## config.mk

```make
export PLATFORM = ihp-sg13g2
export DESIGN_NAME = cic_comp_fir
export DESIGN_NICKNAME = d
export VERILOG_FILES = /design/src/rtl/cic_comp_fir.sv
export SDC_FILE = /design/constraint.sdc
export NUM_CORES = 1
export LEC_CHECK = 0
export BUFFER_PORTS_ARGS = -buffer_cell sg13g2_buf_2
export CAP_MARGIN = 20
export CELL_PAD_IN_SITES_DETAIL_PLACEMENT = 1
export CELL_PAD_IN_SITES_GLOBAL_PLACEMENT = 2
export CORE_MARGIN = 22
export CORE_UTILIZATION = 20
export CTS_BUF_LIST = sg13g2_buf_8
export CTS_CLUSTER_DIAMETER = 30
export DETAILED_ROUTE_END_ITERATION = 7
export GPL_TIMING_DRIVEN = 0
export PLACE_DENSITY_LB_ADDON = 0.1
export SYNTH_ARGS = -nofsm -noshare
export SYNTH_HDL_FRONTEND = slang
export SYNTH_SLANG_ARGS = --single-unit
```

## constraint.sdc

```tcl
create_clock -name clk -period 1.8 [get_ports clk]
set_input_delay 0.36 -clock clk [delete_from_list [all_inputs] [get_ports clk]]
set_output_delay 0.36 -clock clk [all_outputs]
set_load 0.01 [all_outputs]
```

## src/rtl/cic_comp_fir.sv

```systemverilog
// Droop-compensation FIR placed after the CIC decimator.
// A single registered multiplier feeds a serial MAC. Trigger samples are
// selected by an extra decimation phase counter. While the MAC runs, any
// input that arrives is dropped and the sticky overrun flag is raised.
// The result is rounded half-up, shifted, saturated and registered.
module cic_comp_fir #(
  parameter int INP_DW    = 32,
  parameter int OUT_DW    = 32,
  parameter int COEF_DW   = 18,
  parameter int NUM_TAPS  = 21,
  parameter logic [NUM_TAPS*COEF_DW-1:0] COEFS = '0,
  parameter int FIR_R     = 2,
  parameter int OUT_SHIFT = 0
) (
  input  logic                     clk,
  input  logic                     reset_n,
  input  logic signed [INP_DW-1:0] s_axis_in_tdata,
  input  logic                     s_axis_in_tvalid,
  output logic signed [OUT_DW-1:0] m_axis_out_tdata,
  output logic                     m_axis_out_tvalid,
  output logic                     overrun
);

  localparam int PROD_DW = INP_DW + COEF_DW;
  localparam int ACC_DW  = INP_DW + COEF_DW + $clog2(NUM_TAPS);
  // k counts 0..NUM_TAPS: one extra MAC cycle drains the product register.
  localparam int KW      = $clog2(NUM_TAPS + 1);
  localparam int AW      = (NUM_TAPS > 1) ? $clog2(NUM_TAPS) : 1;
  localparam int PW      = (FIR_R > 1) ? $clog2(FIR_R) : 1;
  // Rounding adds one guard bit so the rounding offset cannot overflow.
  localparam int RW      = ACC_DW + 1;
  localparam int SW      = ((RW > OUT_DW) ? RW : OUT_DW) + 1;
  localparam int RND_POS = (OUT_SHIFT > 0) ? OUT_SHIFT - 1 : 0;

  localparam logic [KW-1:0] K_LAST  = KW'(NUM_TAPS);
  localparam logic [PW-1:0] PH_LAST = PW'(FIR_R - 1);

  localparam logic signed [RW-1:0] RND = (OUT_SHIFT > 0) ? (RW'(1) << RND_POS) : '0;
  localparam logic signed [SW-1:0] SAT_MAX =
    $signed({{(SW-OUT_DW+1){1'b0}}, {(OUT_DW-1){1'b1}}});
  localparam logic signed [SW-1:0] SAT_MIN =
    $signed({{(SW-OUT_DW+1){1'b1}}, {(OUT_DW-1){1'b0}}});

  localparam logic [1:0] S_IDLE = 2'd0;
  localparam logic [1:0] S_MAC  = 2'd1;
  localparam logic [1:0] S_OUT  = 2'd2;

  function automatic logic signed [COEF_DW-1:0] coef_at(input logic [AW-1:0] idx);
    return $signed(COEFS[int'(idx)*COEF_DW +: COEF_DW]);
  endfunction

  function automatic logic signed [RW-1:0] round_shift(input logic signed [ACC_DW-1:0] a);
    logic signed [RW-1:0] e;
    e = RW'(a) + RND;
    return e >>> OUT_SHIFT;
  endfunction

  function automatic logic signed [OUT_DW-1:0] saturate(input logic signed [RW-1:0] r);
    logic signed [SW-1:0] w;
    w = SW'(r);
    if (w > SAT_MAX)      return SAT_MAX[OUT_DW-1:0];
    else if (w < SAT_MIN) return SAT_MIN[OUT_DW-1:0];
    else                  return w[OUT_DW-1:0];
  endfunction

  logic [1:0]                state_q, state_d;
  logic [KW-1:0]             k_q, k_d;
  logic [PW-1:0]             phase_q, phase_d;
  logic signed [ACC_DW-1:0]  acc_q, acc_d;
  logic signed [OUT_DW-1:0]  tdata_q, tdata_d;
  logic                      tvalid_q, tvalid_d;
  logic                      ovr_q, ovr_d;
  logic                      shift_en;
  logic signed [INP_DW-1:0]  dl_q [NUM_TAPS];
  logic signed [PROD_DW-1:0] prod_q, prod_d;
  logic [AW-1:0]             tap_idx;
  logic                      issue;

  assign m_axis_out_tdata  = tdata_q;
  assign m_axis_out_tvalid = tvalid_q;
  assign overrun           = ovr_q;

  // Tap selection for the multiplier; the drain cycle issues nothing.
  always_comb begin
    issue   = (state_q == S_MAC) && (k_q < K_LAST);
    tap_idx = issue ? k_q[AW-1:0] : '0;
    prod_d  = PROD_DW'(dl_q[tap_idx]) * PROD_DW'(coef_at(tap_idx));
  end

  // Next-state logic: acceptance, phase, MAC sequencing, output formatting.
  always_comb begin
    state_d  = state_q;
    k_d      = k_q;
    phase_d  = phase_q;
    acc_d    = acc_q;
    tdata_d  = tdata_q;
    tvalid_d = 1'b0;
    ovr_d    = ovr_q;
    shift_en = 1'b0;
    case (state_q)
      S_IDLE: begin
        if (s_axis_in_tvalid) begin
          shift_en = 1'b1;
          phase_d  = (phase_q == PH_LAST) ? '0 : phase_q + 1'b1;
          if (phase_q == PH_LAST) begin
            state_d = S_MAC;
            k_d     = '0;
            acc_d   = '0;
          end
        end
      end
      S_MAC: begin
        if (s_axis_in_tvalid) ovr_d = 1'b1;
        // The product register holds the tap issued on the previous cycle.
        if (k_q != '0) acc_d = acc_q + ACC_DW'(prod_q);
        if (k_q == K_LAST) state_d = S_OUT;
        else               k_d     = k_q + 1'b1;
      end
      S_OUT: begin
        // The edge returning to IDLE still counts as busy.
        if (s_axis_in_tvalid) ovr_d = 1'b1;
        tdata_d  = saturate(round_shift(acc_q));
        tvalid_d = 1'b1;
        state_d  = S_IDLE;
      end
      default: state_d = S_IDLE;
    endcase
  end

  // Control and result registers.
  always_ff @(posedge clk or negedge reset_n) begin
    if (!reset_n) begin
      state_q  <= S_IDLE;
      k_q      <= '0;
      phase_q  <= '0;
      acc_q    <= '0;
      tdata_q  <= '0;
      tvalid_q <= 1'b0;
      ovr_q    <= 1'b0;
    end else begin
      state_q  <= state_d;
      k_q      <= k_d;
      phase_q  <= phase_d;
      acc_q    <= acc_d;
      tdata_q  <= tdata_d;
      tvalid_q <= tvalid_d;
      ovr_q    <= ovr_d;
    end
  end

  // Delay line: index 0 holds the newest sample.
  always_ff @(posedge clk or negedge reset_n) begin
    if (!reset_n) begin
      for (int i = 0; i < NUM_TAPS; i++) dl_q[i] <= '0;
    end else if (shift_en) begin
      dl_q[0] <= s_axis_in_tdata;
      for (int i = 1; i < NUM_TAPS; i++) dl_q[i] <= dl_q[i-1];
    end
  end

  // Registered multiplier; only read by the MAC one cycle after an issue.
  always_ff @(posedge clk) begin
    if (issue) prod_q <= prod_d;
  end

endmodule

```

==> results of run 1 <==
## through the flow
stage	utilization [%]	power (mW)	std cells
after floorplan	-	0.571	112
after global placement	25.5	0.611	116
after detailed placement	25.8	0.618	118
after CTS	27.1	0.800	121
after global routing	27.1	0.845	121
final	27.1	0.797	121
## state kept, by name (all words and copies together), names as in the netlist
signal and cells:
k_q 5, m_axis_out_tvalid 1, overrun 1, phase_q 1, state_q 2
## report_power, final
group | total (mW) | internal [mW] | switching (mW)
Clock | 0.180 | 0.123 | 0.0572
Sequential | 0.438 | 0.392 | 0.0455
Combinational | 0.179 | 0.0752 | 0.104
Total | 0.797 | 0.590 | 0.207
## kinds of logic after synthesis
logic type | synth area share, %
other | 0.676
AO/OA/AOI/OAI | 10.3
buffers and inverters | 25.7
AND/OR/NAND/NOR | 15.0
flip-flops | 45.6
XOR/XNOR | 2.70
## metal layers
layer,GRT usage (%),vias to the layer above
Metal5,0,-
Metal4,0,0
Metal3,4.13,2
Metal2,6.26,187
Metal1,-,287
## critical path: cells and delay by family, from the launching register on
family / cells / cell delay, ns
and+or+nand+nor: 3 / 0.33
buffers and inverters: 2 / 0.26
DFF: 1 / 0.19
AOI/OAI and AO/OA: 1 / 0.04
## worst paths after layout
path / endpoint
worst max-delay path: k_q[1]
worst min-delay path: m_axis_out_tvalid
worst max register to register: k_q[1]
worst min register to register: m_axis_out_tvalid
max in group asynchronous: state_q[0]
min in group asynchronous: k_q[4]
## cells in the final DEF (no fill, tap or decap)
cell,n
nand2_1,7
inv_1,3
buf_1,34
and2_1,2
nand3_1,2
dfrbpq_1,10
buf_2,5
nor2b_1,2
buf_8,3
a22oi_1,1
nor2_1,2
a21o_1,1
nand2b_1,1
inv_2,1
a221oi_1,1
a21oi_1,2
nand4_1,3
o21ai_1,6
xnor2_1,2
tielo,32
inv_4,1
## layout make-up
| class | instances | area (sq um) | area share, % |
|---|---|---|---|
| plain buffers | 33 | 241 | 17.0 |
| clock buffers | 3 | 70.8 | 4.98 |
| inverters | 5 | 34.5 | 2.43 |
| multi-input cells | 32 | 301 | 21.2 |
| flip-flops and latches | 10 | 490 | 34.5 |
| tie cells | 32 | 232 | 16.3 |
| repair buffers | 6 | 50.8 | 3.58 |
==> key figures, run 1 <==
Placement
  – DP Area: 1350 sq um
  – Placer Congestion: 0.514
  – Place WS: 0.806 ns
  – IO buf count: 4
  – Detailed Place HPWL: 2060 um

Drt
  – Detail Route Metal4 WL: 13 um
  – Post-route ant nets: 0
  – Top Layer Used: Metal4
  – DRT iter0 DRCs: 7
  – Final wirelength: 2380 um
  – Metal2 WL: 1240 um
  – WL per Instance: 19.7 um
  – Routed vias/inst: 3.93
  – DR vias: 476
  – WL Metal3: 1130 um
  – DRC: 0
  – Drt pass-1 iters: 2

STA
  – Final Cycle Share: 52.4%
  – Final worst slack: 0.857 ns
  – Max-fanout violation count: 0
  – Worst hold margin: 0.274 ns
  – Clock skew: 0.00168 ns
  – Worst Tran Pin Value: 0.233 ns
  – Max-slew headroom: 90.7%
  – Min cycle time layout: 0.943 ns
  – RSZ-0062 raised after global routing: false
  – Final setup violation count: 0
  – Highest clock rate: 1.06 GHz
  – Final Hold Vio Count: 0
  – Slew Limit Fails: 0
  – Final TNS setup: 0 ns

Clock tree
  – TritonCTS buffer count: 3
  – Reg clk slew, reported paths: 0.03 ns
  – Maximum root-to-sink buffer count: 2
  – Hold_buf cts: 0
  – CTS tree: done
  – CTS Sinks: 10
  – Post-CTS setup buffers: 0
  – Worst-skew pair later-pin latency: 0.13 ns
  – Post_cts resized: 0
  – Root Driver: buf_8
  – H-tree levels: 1

Critical path
  – Crit path max fanout: 8
  – Crit path largest cell delay: 0.19 ns
  – Worst setup SP type: register
  – Worst Setup SP: state_q[0]
  – Worst-path cell chain: nor2b_1 > buf_2 > buf_1 > nand2_1 > nand3_1 > o21ai_1
  – Worst r2r src: state_q[0]
  – Reg2Reg Depth: 6
  – Worst Setup End Kind: register
  – Worst setup path category: register to register
  – Crit path arrival time: 0.95 ns
  – Critical path required time: 1.81 ns
  – Flop2flop setup slack: 0.86 ns
  – Critical path's slowest cell: dfrbpq_1

Cells and area
  – Share of cells above drive strength 1: 8.26%
  – Fin nets: 158
  – Final instance area: 1420 sq um
  – Antenna diode count: 0
  – Filler cell count: 419
  – Syn-to-layout area delta: 32.3%

Status
  – Outcome: completed

Synth
  – Count leader, synth: buf_1
  – Synth Instances: 81
  – Synthesized area: 1070 sq um
  – Sequential-to-total area share from yosys stat: 45.6%
  – Post-synth top flop: dfrbpq_1
  – Synth top area cells: dfrbpq_1, buf_1, o21ai_1
  – Count of cell types in the netlist: 20
  – Seq cells post-synth: 10
  – Total number of yosys warnings: 1
  – Synth area leader: dfrbpq_1
  – Synth top cells by count: buf_1, dfrbpq_1, nand2_1, o21ai_1
  – Yosys top cell area share: 45.6%
  – Mean Syn Cell Area: 13.3 sq um

Worst hold path
  – Type of the most critical hold path: register to register
  – Worst Hold Depth: 1
  – HP Start: state_q[0]

Pwr
  – P per Cell Area: 561 nW/um^2
  – Peak supply drop: 0.874 mV
  – Leak pwr: 230 nW

Floorplan
  – Die area: 13,800 sq um
  – Starting Density: 20.5%
  – Core area: 5240 sq um
  – Num rows: 19
  – Tapcell count: 0
  – Die W: 117 um
  – Chip height: 117 um
  – I/O pin cnt: 69

Global routing
  – Global-route wire length before repair: 3540 um
  – Vias in the first global route: 488
  – Largest net degree at the start of global routing: 9
  – Initial antenna violation count: 0
  – Final global-route overflow total: 0
  – Total global-route track usage: 2.53%

Run
  – Number of max-cap violations: 0
Power figures use the tool's default switching activity.
==> run 2, diff against run 1 <==
--- a/config.mk
+++ b/config.mk
@@ -10,7 +10,7 @@
 export CELL_PAD_IN_SITES_DETAIL_PLACEMENT = 1
 export CELL_PAD_IN_SITES_GLOBAL_PLACEMENT = 2
 export CORE_MARGIN = 22
-export CORE_UTILIZATION = 20
+export CORE_UTILIZATION = 19
 export CTS_BUF_LIST = sg13g2_buf_8
 export CTS_CLUSTER_DIAMETER = 30
 export DETAILED_ROUTE_END_ITERATION = 7
==> constraint.sdc (replaced) <==
create_clock -name clk -period 0.9 [get_ports clk]
set_input_delay 0.18 -clock clk [delete_from_list [all_inputs] [get_ports clk]]
set_output_delay 0.18 -clock clk [all_outputs]
set_load 0.01 [all_outputs]
==> run 2 against run 1 <==
Against the previous run: design area is 3.8% higher; sequential power is 100% higher; clock skew is 0.00063 ns lower; register-to-register slack worse by 0.79 ns; via count is 0.21% higher; sequential cell count stayed put; fmax is 13% higher; first-iteration DRC count is 57% higher; worst setup slack worse by 0.79 ns; sequential share of layout area is 1.3 points lower; critical endpoint is now k_q[0]; largest cell class unchanged; largest power group unchanged.
==> key figures, run 2 (synthesis results as in run 1) <==
Drt
  – DR vias: 477 (+0.21%)
  – Detail Route Metal4 WL: 0 um (-100%)
  – Metal2 WL: 1390 um (+12%)
  – Drt pass-1 iters: 4 (+2)
  – Post-route ant nets: 0 (unchanged)
  – DRT iter0 DRCs: 11 (+4)
  – DRC: 0 (unchanged)
  – Final wirelength: 2460 um (+3.1%)
  – Routed vias/inst: 3.88 (-1.4%)
  – WL per Instance: 20.0 um (+1.4%)
  – WL Metal3: 1070 um (-5.3%)

Clock tree
  – Hold_buf cts: 0 (unchanged)
  – CTS tree: done
  – Reg clk slew, reported paths: 0.03 ns (about the same)
  – H-tree levels: 1 (unchanged)
  – TritonCTS buffer count: 3 (unchanged)
  – Maximum root-to-sink buffer count: 2 (unchanged)
  – CTS Sinks: 10 (unchanged)
  – Root Driver: buf_8
  – Worst-skew pair later-pin latency: 0.12 ns (about the same)

Critical path
  – Critical path required time: 0.91 ns (-0.90 ns)
  – Crit path largest cell delay: 0.24 ns (+0.05 ns)
  – Worst setup path category: register to register
  – Worst-path cell chain: inv_4 > nand4_1 > buf_4 > a221oi_1 > a21o_1
  – Crit path max fanout: 6 (-2)
  – Top Family by Delay on Critical Path: flip-flops
  – Critical path's slowest cell: dfrbpq_1
  – Worst setup SP type: register
  – Flop2flop setup slack: 0.07 ns (-0.79 ns)
  – Worst Setup End Kind: register
  – CP bufs+invs: 2 (unchanged)
  – Crit path arrival time: 0.84 ns (-0.11 ns)

STA
  – Max-slew headroom: 90.6% (about the same)
  – RSZ-0062 raised after global routing: false
  – Final Cycle Share: 92.3% (+40 points)
  – Clock skew: 0.00104 ns (-0.000633 ns)
  – Max-fanout violation count: 0 (unchanged)
  – Final Hold Vio Count: 0 (unchanged)
  – Worst Tran Pin Value: 0.235 ns (+0.00138 ns)
  – Slew Limit Fails: 0 (unchanged)
  – Final setup violation count: 0 (unchanged)
  – Highest clock rate: 1.20 GHz (+13%)
  – Min cycle time layout: 0.831 ns (-0.112 ns)

Cells and area
  – Max reg flops: 5 (unchanged)
  – Most frequent cells in the layout: buf_1, tielo, dfrbpq_1
  – Final instance area: 1480 sq um (+3.8%)
  – Commonest non-fill, non-tap cell in the layout: buf_1
  – Final non-filler cell total: 123 (+1.7%)
  – Share of cells above drive strength 1: 13.0% (+4.7 points)
  – Largest regs: k_q x5, state_q x2
  – Final core occ: 27.4% (+0.32 points)
  – Syn-to-layout area delta: 37.3%
  – Antenna diode count: 0 (unchanged)
  – Reg with most FFs: k_q
  – Fin nets: 160 (+1.3%)
  – Filler cell count: 431 (+2.9%)
  – Multi-input logic area: 318 sq um (+5.4%)
  – Storage element area: 490 sq um (unchanged)

Floorplan
  – Die area: 14,200 sq um (+3.3%)
  – Die W: 119 um (+1.6%)
  – Tapcell count: 0 (unchanged)
  – I/O pin cnt: 69 (unchanged)
  – Starting Density: 20.0% (-0.53 points)
  – Chip height: 119 um (+1.6%)
  – Core area: 5380 sq um (+2.6%)
  – Num rows: 19 (unchanged)

Status
  – Outcome: completed

Pwr
  – P per Cell Area: 1120 nW/um^2 (+100%)
  – Leak pwr: 236 nW (+2.3%)
  – Peak supply drop: 3.16 mV (+260%)

Worst hold path
  – Type of the most critical hold path: input pin to asynchronous set/reset pin

Global routing
  – Total global-route track usage: 2.50% (-0.034 points)
  – Vias in the first global route: 525 (+7.6%)
  – Largest net degree at the start of global routing: 9 (unchanged)
  – Initial antenna violation count: 0 (unchanged)
  – Final global-route overflow total: 0 (unchanged)
  – Global-route wire length before repair: 3640 um (+3.1%)

Placement
  – DP Area: 1350 sq um (unchanged)
  – Detailed Place HPWL: 2130 um (+2.9%)
  – Placed insts: 118 (unchanged)
  – IO buf count: 4 (unchanged)
  – Placer Congestion: 0.510 (-0.78%)

Run
  – Number of max-cap violations: 0 (unchanged)
[run 2: cell count changes in the layout (fill, tap and decap cells not counted)]
cell,previous run,this run
a21oi_1,2,1
a21oi_2,0,1
buf_4,0,1
buf_8,3,4
nand2_1,7,6
nand2_2,0,1
nor2_1,2,1
nor2_2,0,1
nor2b_1,2,1
nor2b_2,0,1
[run 2: layout make-up]
type | instances | share of cell area, %
plain buffers | 33 | 16.4
clock buffers | 3 | 4.80
inverters | 5 | 2.34
multi-input cells | 32 | 21.5
flip-flops and latches | 10 | 33.2
tie cells | 32 | 15.7
repair buffers | 8 | 6.03
[run 2: path summary, 6_finish.rpt]
path | from | endpoint | cells past startpoint
min in group clk | s_axis_in_tvalid | overrun | 3
worst max register to register | k_q[1] | k_q[0] | 5
worst max-delay path | k_q[1] | k_q[0] | 5
worst min-delay path | reset_n | state_q[1] | 1
worst min register to register | phase_q | phase_q | 1
max in group asynchronous | reset_n | k_q[2] | 2
[run 2: worst register-to-register path, stage by stage (launching register included)]
cell      delay [ns]
dfrbpq_1        0.24
inv_4           0.04
nand4_1         0.11
buf_4           0.11
a221oi_1        0.12
a21o_1          0.10
[run 2: through the flow]
step / TNS, ns / setup slack (ns) / hold WS [ns] / power [mW]
after global routing: 0 / 0.0219 / 0.243 / 1.76
final: 0 / 0.0691 / 0.245 / 1.65
after detailed placement: -0.115 / -0.0457 / 0.263 / 1.24
after CTS: 0 / 0.00786 / 0.244 / 1.60
after floorplan: 0 / 0.129 / 0.249 / 1.14
after global placement: 0 / 0.0147 / 0.259 / 1.22
[run 2: per-layer routing]
layer	track usage, %	share of wire [%]	vias up
Metal3	4.09	44	0
Metal2	6.17	56	182
Metal1	-	-	295
Metal4	0	0	0
Metal5	0	0	-
[run 2: report_power, final]
group          switching [mW]  internal, mW
Clock                   0.111         0.245
Combinational           0.222         0.196
Sequential             0.0938         0.785
[run 2: timing repair]
action	CTS	global route
gates resized for setup	1	6
setup buffers	0	2
setup endpoints to repair	5	7
hold endpoints to repair	0	0
pin swaps	0	1
==> run 3, diff against run 2 <==
--- a/config.mk
+++ b/config.mk
@@ -5,6 +5,7 @@
 export SDC_FILE = /design/constraint.sdc
 export NUM_CORES = 1
 export LEC_CHECK = 0
+export ABC_AREA = 1
 export BUFFER_PORTS_ARGS = -buffer_cell sg13g2_buf_2
 export CAP_MARGIN = 20
 export CELL_PAD_IN_SITES_DETAIL_PLACEMENT = 1
@@ -15,6 +16,7 @@
 export CTS_CLUSTER_DIAMETER = 30
 export DETAILED_ROUTE_END_ITERATION = 7
 export GPL_TIMING_DRIVEN = 0
+export HOLD_SLACK_MARGIN = 0.08
 export PLACE_DENSITY_LB_ADDON = 0.1
 export SYNTH_ARGS = -nofsm -noshare
 export SYNTH_HDL_FRONTEND = slang
==> run 3 against run 2 <==
Against the previous run: clock skew about the same; worst setup slack got worse by 0.014 ns; largest power group unchanged; highest routed layer is now Metal4; combinational power is 2% higher.
==> key figures, run 3 <==
STA
  – Final Cycle Share: 93.9% (+1.6 points)
  – Max-slew headroom: 90.3% (-0.39 points)
  – Highest clock rate: 1.18 GHz (-1.7%)
  – Min cycle time layout: 0.845 ns (+0.0143 ns)
  – Clock skew: 0.00133 ns (+0.000282 ns)
  – Final worst slack: 0.0548 ns (-0.0143 ns)
  – Max-fanout violation count: 0 (unchanged)
  – Worst Tran Pin Value: 0.244 ns (+0.00971 ns)
  – Final setup violation count: 0 (unchanged)
  – Final Hold Vio Count: 0 (unchanged)
  – Slew Limit Fails: 0 (unchanged)

Synth
  – Count of cell types in the netlist: 16 (-20%)
  – Synth top area cells: dfrbpq_1, buf_1, nand2_1
  – Mean Syn Cell Area: 12.3 sq um (-7.0%)
  – Yosys top cell area share: 44.6% (-0.98 points)
  – Total number of yosys warnings: 1 (unchanged)
  – Synth area leader: dfrbpq_1
  – Post-synth top flop: dfrbpq_1
  – Sequential-to-total area share from yosys stat: 44.6% (-0.98 points)
  – Synth Instances: 89 (+9.9%)
  – Synth top cells by count: buf_1, nand2_1, dfrbpq_1, inv_1, nand3_1
  – Synthesized area: 1100 sq um (+2.2%)
  – Seq cells post-synth: 10 (unchanged)
  – Count leader, synth: buf_1

Floorplan
  – I/O pin cnt: 69 (unchanged)
  – Tapcell count: 0 (unchanged)
  – Die area: 14,400 sq um (+1.4%)
  – Num rows: 19 (unchanged)
  – Die W: 120 um (+0.69%)
  – Starting Density: 20.2% (+0.18 points)
  – Core area: 5450 sq um (+1.3%)
  – Chip height: 120 um (+0.69%)

Critical path
  – Crit path max fanout: 7 (+1)
  – Worst setup path category: register to register
  – Crit path arrival time: 0.85 ns (about the same)
  – Worst-path cell chain: nor2_1 > nand3_1 > nand2_1 > nand2_2 > inv_4 > nand2_1 > nand2_1
  – Crit path largest cell delay: 0.20 ns (-0.04 ns)
  – Most numerous cell on the critical path: nand2_1
  – Flop2flop setup slack: 0.05 ns (about the same)
  – Reg2Reg Depth: 7 (+2)
  – Critical path required time: 0.91 ns (about the same)
  – Top Family by Delay on Critical Path: simple AND/OR/NAND/NOR gates
  – Worst setup SP type: register
  – Critical path's slowest cell: dfrbpq_1
  – CP bufs+invs: 1 (-1)
  – Worst Setup End Kind: register
  – Worst r2r src: k_q[3]
  – Reg2reg end: k_q[1]

Placement
  – DP Area: 1370 sq um (+1.2%)
  – Detailed Place HPWL: 2230 um (+4.9%)
  – IO buf count: 4 (unchanged)
  – Placer Congestion: 0.503 (-1.5%)
  – Placed insts: 125 (+5.9%)
  – Place WS: 0.0467 ns (+0.0923 ns)

Cells and area
  – Multi-input logic area: 307 sq um (-3.4%)
  – Final instance area: 1480 sq um (+0.37%)
  – Reg with most FFs: k_q
  – Syn-to-layout area delta: 34.9%
  – Storage element area: 494 sq um (+0.74%)
  – Antenna diode count: 0 (unchanged)
  – Share of cells above drive strength 1: 10.5% (-2.5 points)
  – Largest regs: k_q x5, state_q x2
  – Final core occ: 27.2% (-0.25 points)
  – Fin nets: 170 (+6.3%)
  – Commonest non-fill, non-tap cell in the layout: buf_1
  – Filler cell count: 450 (+4.4%)
  – Final non-filler cell total: 133 (+8.1%)
  – Max reg flops: 5 (unchanged)
  – Most frequent cells in the layout: buf_1, tielo, nand2_1

Global routing
  – Largest net degree at the start of global routing: 9 (unchanged)
  – Initial antenna violation count: 0 (unchanged)
  – Vias in the first global route: 548 (+4.4%)
  – Global-route wire length before repair: 3810 um (+4.5%)
  – Final global-route overflow total: 0 (unchanged)
  – Total global-route track usage: 2.59% (+0.085 points)

Clock tree
  – Hold_buf cts: 0 (unchanged)
  – CTS Sinks: 10 (unchanged)
  – TritonCTS buffer count: 3 (unchanged)
  – H-tree levels: 1 (unchanged)
  – Root Driver: buf_8
  – Reg clk slew, reported paths: 0.03 ns (about the same)
  – Maximum root-to-sink buffer count: 2 (unchanged)
  – CTS tree: done
  – Worst-skew pair later-pin latency: 0.12 ns (about the same)

Pwr
  – Leak pwr: 236 nW (about the same)
  – Clock Power Share: 21.5% (about the same)
  – Combinational power share: 25.4% (about the same)
  – Flop pwr share: 53.0% (-0.2 points)
  – Net Switching: 0.444 mW (+4.0%)
  – P_int: 1.23 mW (+0.42%)
  – Peak supply drop: 6.91 mV (+120%)
  – P per Cell Area: 1130 nW/um^2 (+0.98%)
  – Sw Share: 26.5% (+0.68 points)

Worst hold path
  – Type of the most critical hold path: input pin to asynchronous set/reset pin

Drt
  – DRT iter0 DRCs: 14 (+3)
  – Final wirelength: 2650 um (+7.9%)
  – Routed vias/inst: 3.84 (-0.93%)
  – WL Metal3: 1180 um (+9.9%)
  – DRC: 0 (unchanged)
  – DR vias: 511 (+7.1%)
  – WL per Instance: 19.9 um (-0.25%)
  – Post-route ant nets: 0 (unchanged)
  – Drt pass-1 iters: 2 (-2)
  – Metal2 WL: 1460 um (+5.2%)
  – Detail Route Metal4 WL: 14 um (+14 um)

Run
  – Number of max-cap violations: 0 (unchanged)

Status
  – Outcome: completed
run 3: worst max path at each step:
stage / cells after the start / endpoint / startpoint
floorplan: 7 / k_q[4] / k_q[1]
CTS: 7 / k_q[1] / state_q[0]
detailed placement: 7 / k_q[1] / state_q[0]
global route: 7 / k_q[4] / k_q[1]
finish: 7 / k_q[1] / k_q[3]
global placement: 7 / k_q[4] / k_q[1]
run 3: kinds of logic (layout without fill, tap and decap cells):
kind of cell | Yosys count | count (layout) | share of synthesized area, %
buffers and inverters | 43 | 56 | 27.1
other | 1 | 32 | 0.661
xor gates and xnor gates | 1 | 1 | 1.32
and+or+nand+nor | 29 | 29 | 22.1
DFF | 10 | 10 | 44.6
AOI/OAI and AO/OA | 5 | 5 | 4.13
run 3: metrics by stage:
| step | hold WS, ns | power [mW] | setup TNS, ns |
|---|---|---|---|
| after CTS | 0.234 | 1.64 | 0 |
| after detailed placement | 0.274 | 1.27 | 0 |
| final | 0.237 | 1.68 | 0 |
| after global routing | 0.235 | 1.78 | -0.0318 |
| after global placement | 0.266 | 1.26 | 0 |
| after floorplan | 0.256 | 1.17 | 0 |
run 3: power by group through the flow:
stage	combinational (mW)	sequential, mW	clock [mW]
CTS	0.389	0.881	0.369
finish	0.426	0.889	0.361
floorplan	0.308	0.863	0
detailed placement	0.383	0.886	0
global placement	0.370	0.885	0
global route	0.495	0.900	0.388
run 3: final cells by class:
cell class,instances,share of cell area (%)
buffer,32,15.7
clock buffer,3,4.78
inverter,11,4.41
multi-input combinational,35,20.7
sequential,10,33.3
tie,32,15.7
timing repair buffer,10,5.39
run 3: routing by layer:
metal	GRT usage (%)	part of all wire, %
Metal2	6.31	55
Metal3	4.28	44
Metal4	0	0.53
Metal5	0	0
run 3: repair_timing:
item                                    in CTS  in global routing
setup buffers                                0                  5
endpoints found under the setup margin       0                  5
gates resized for setup                      0                  3
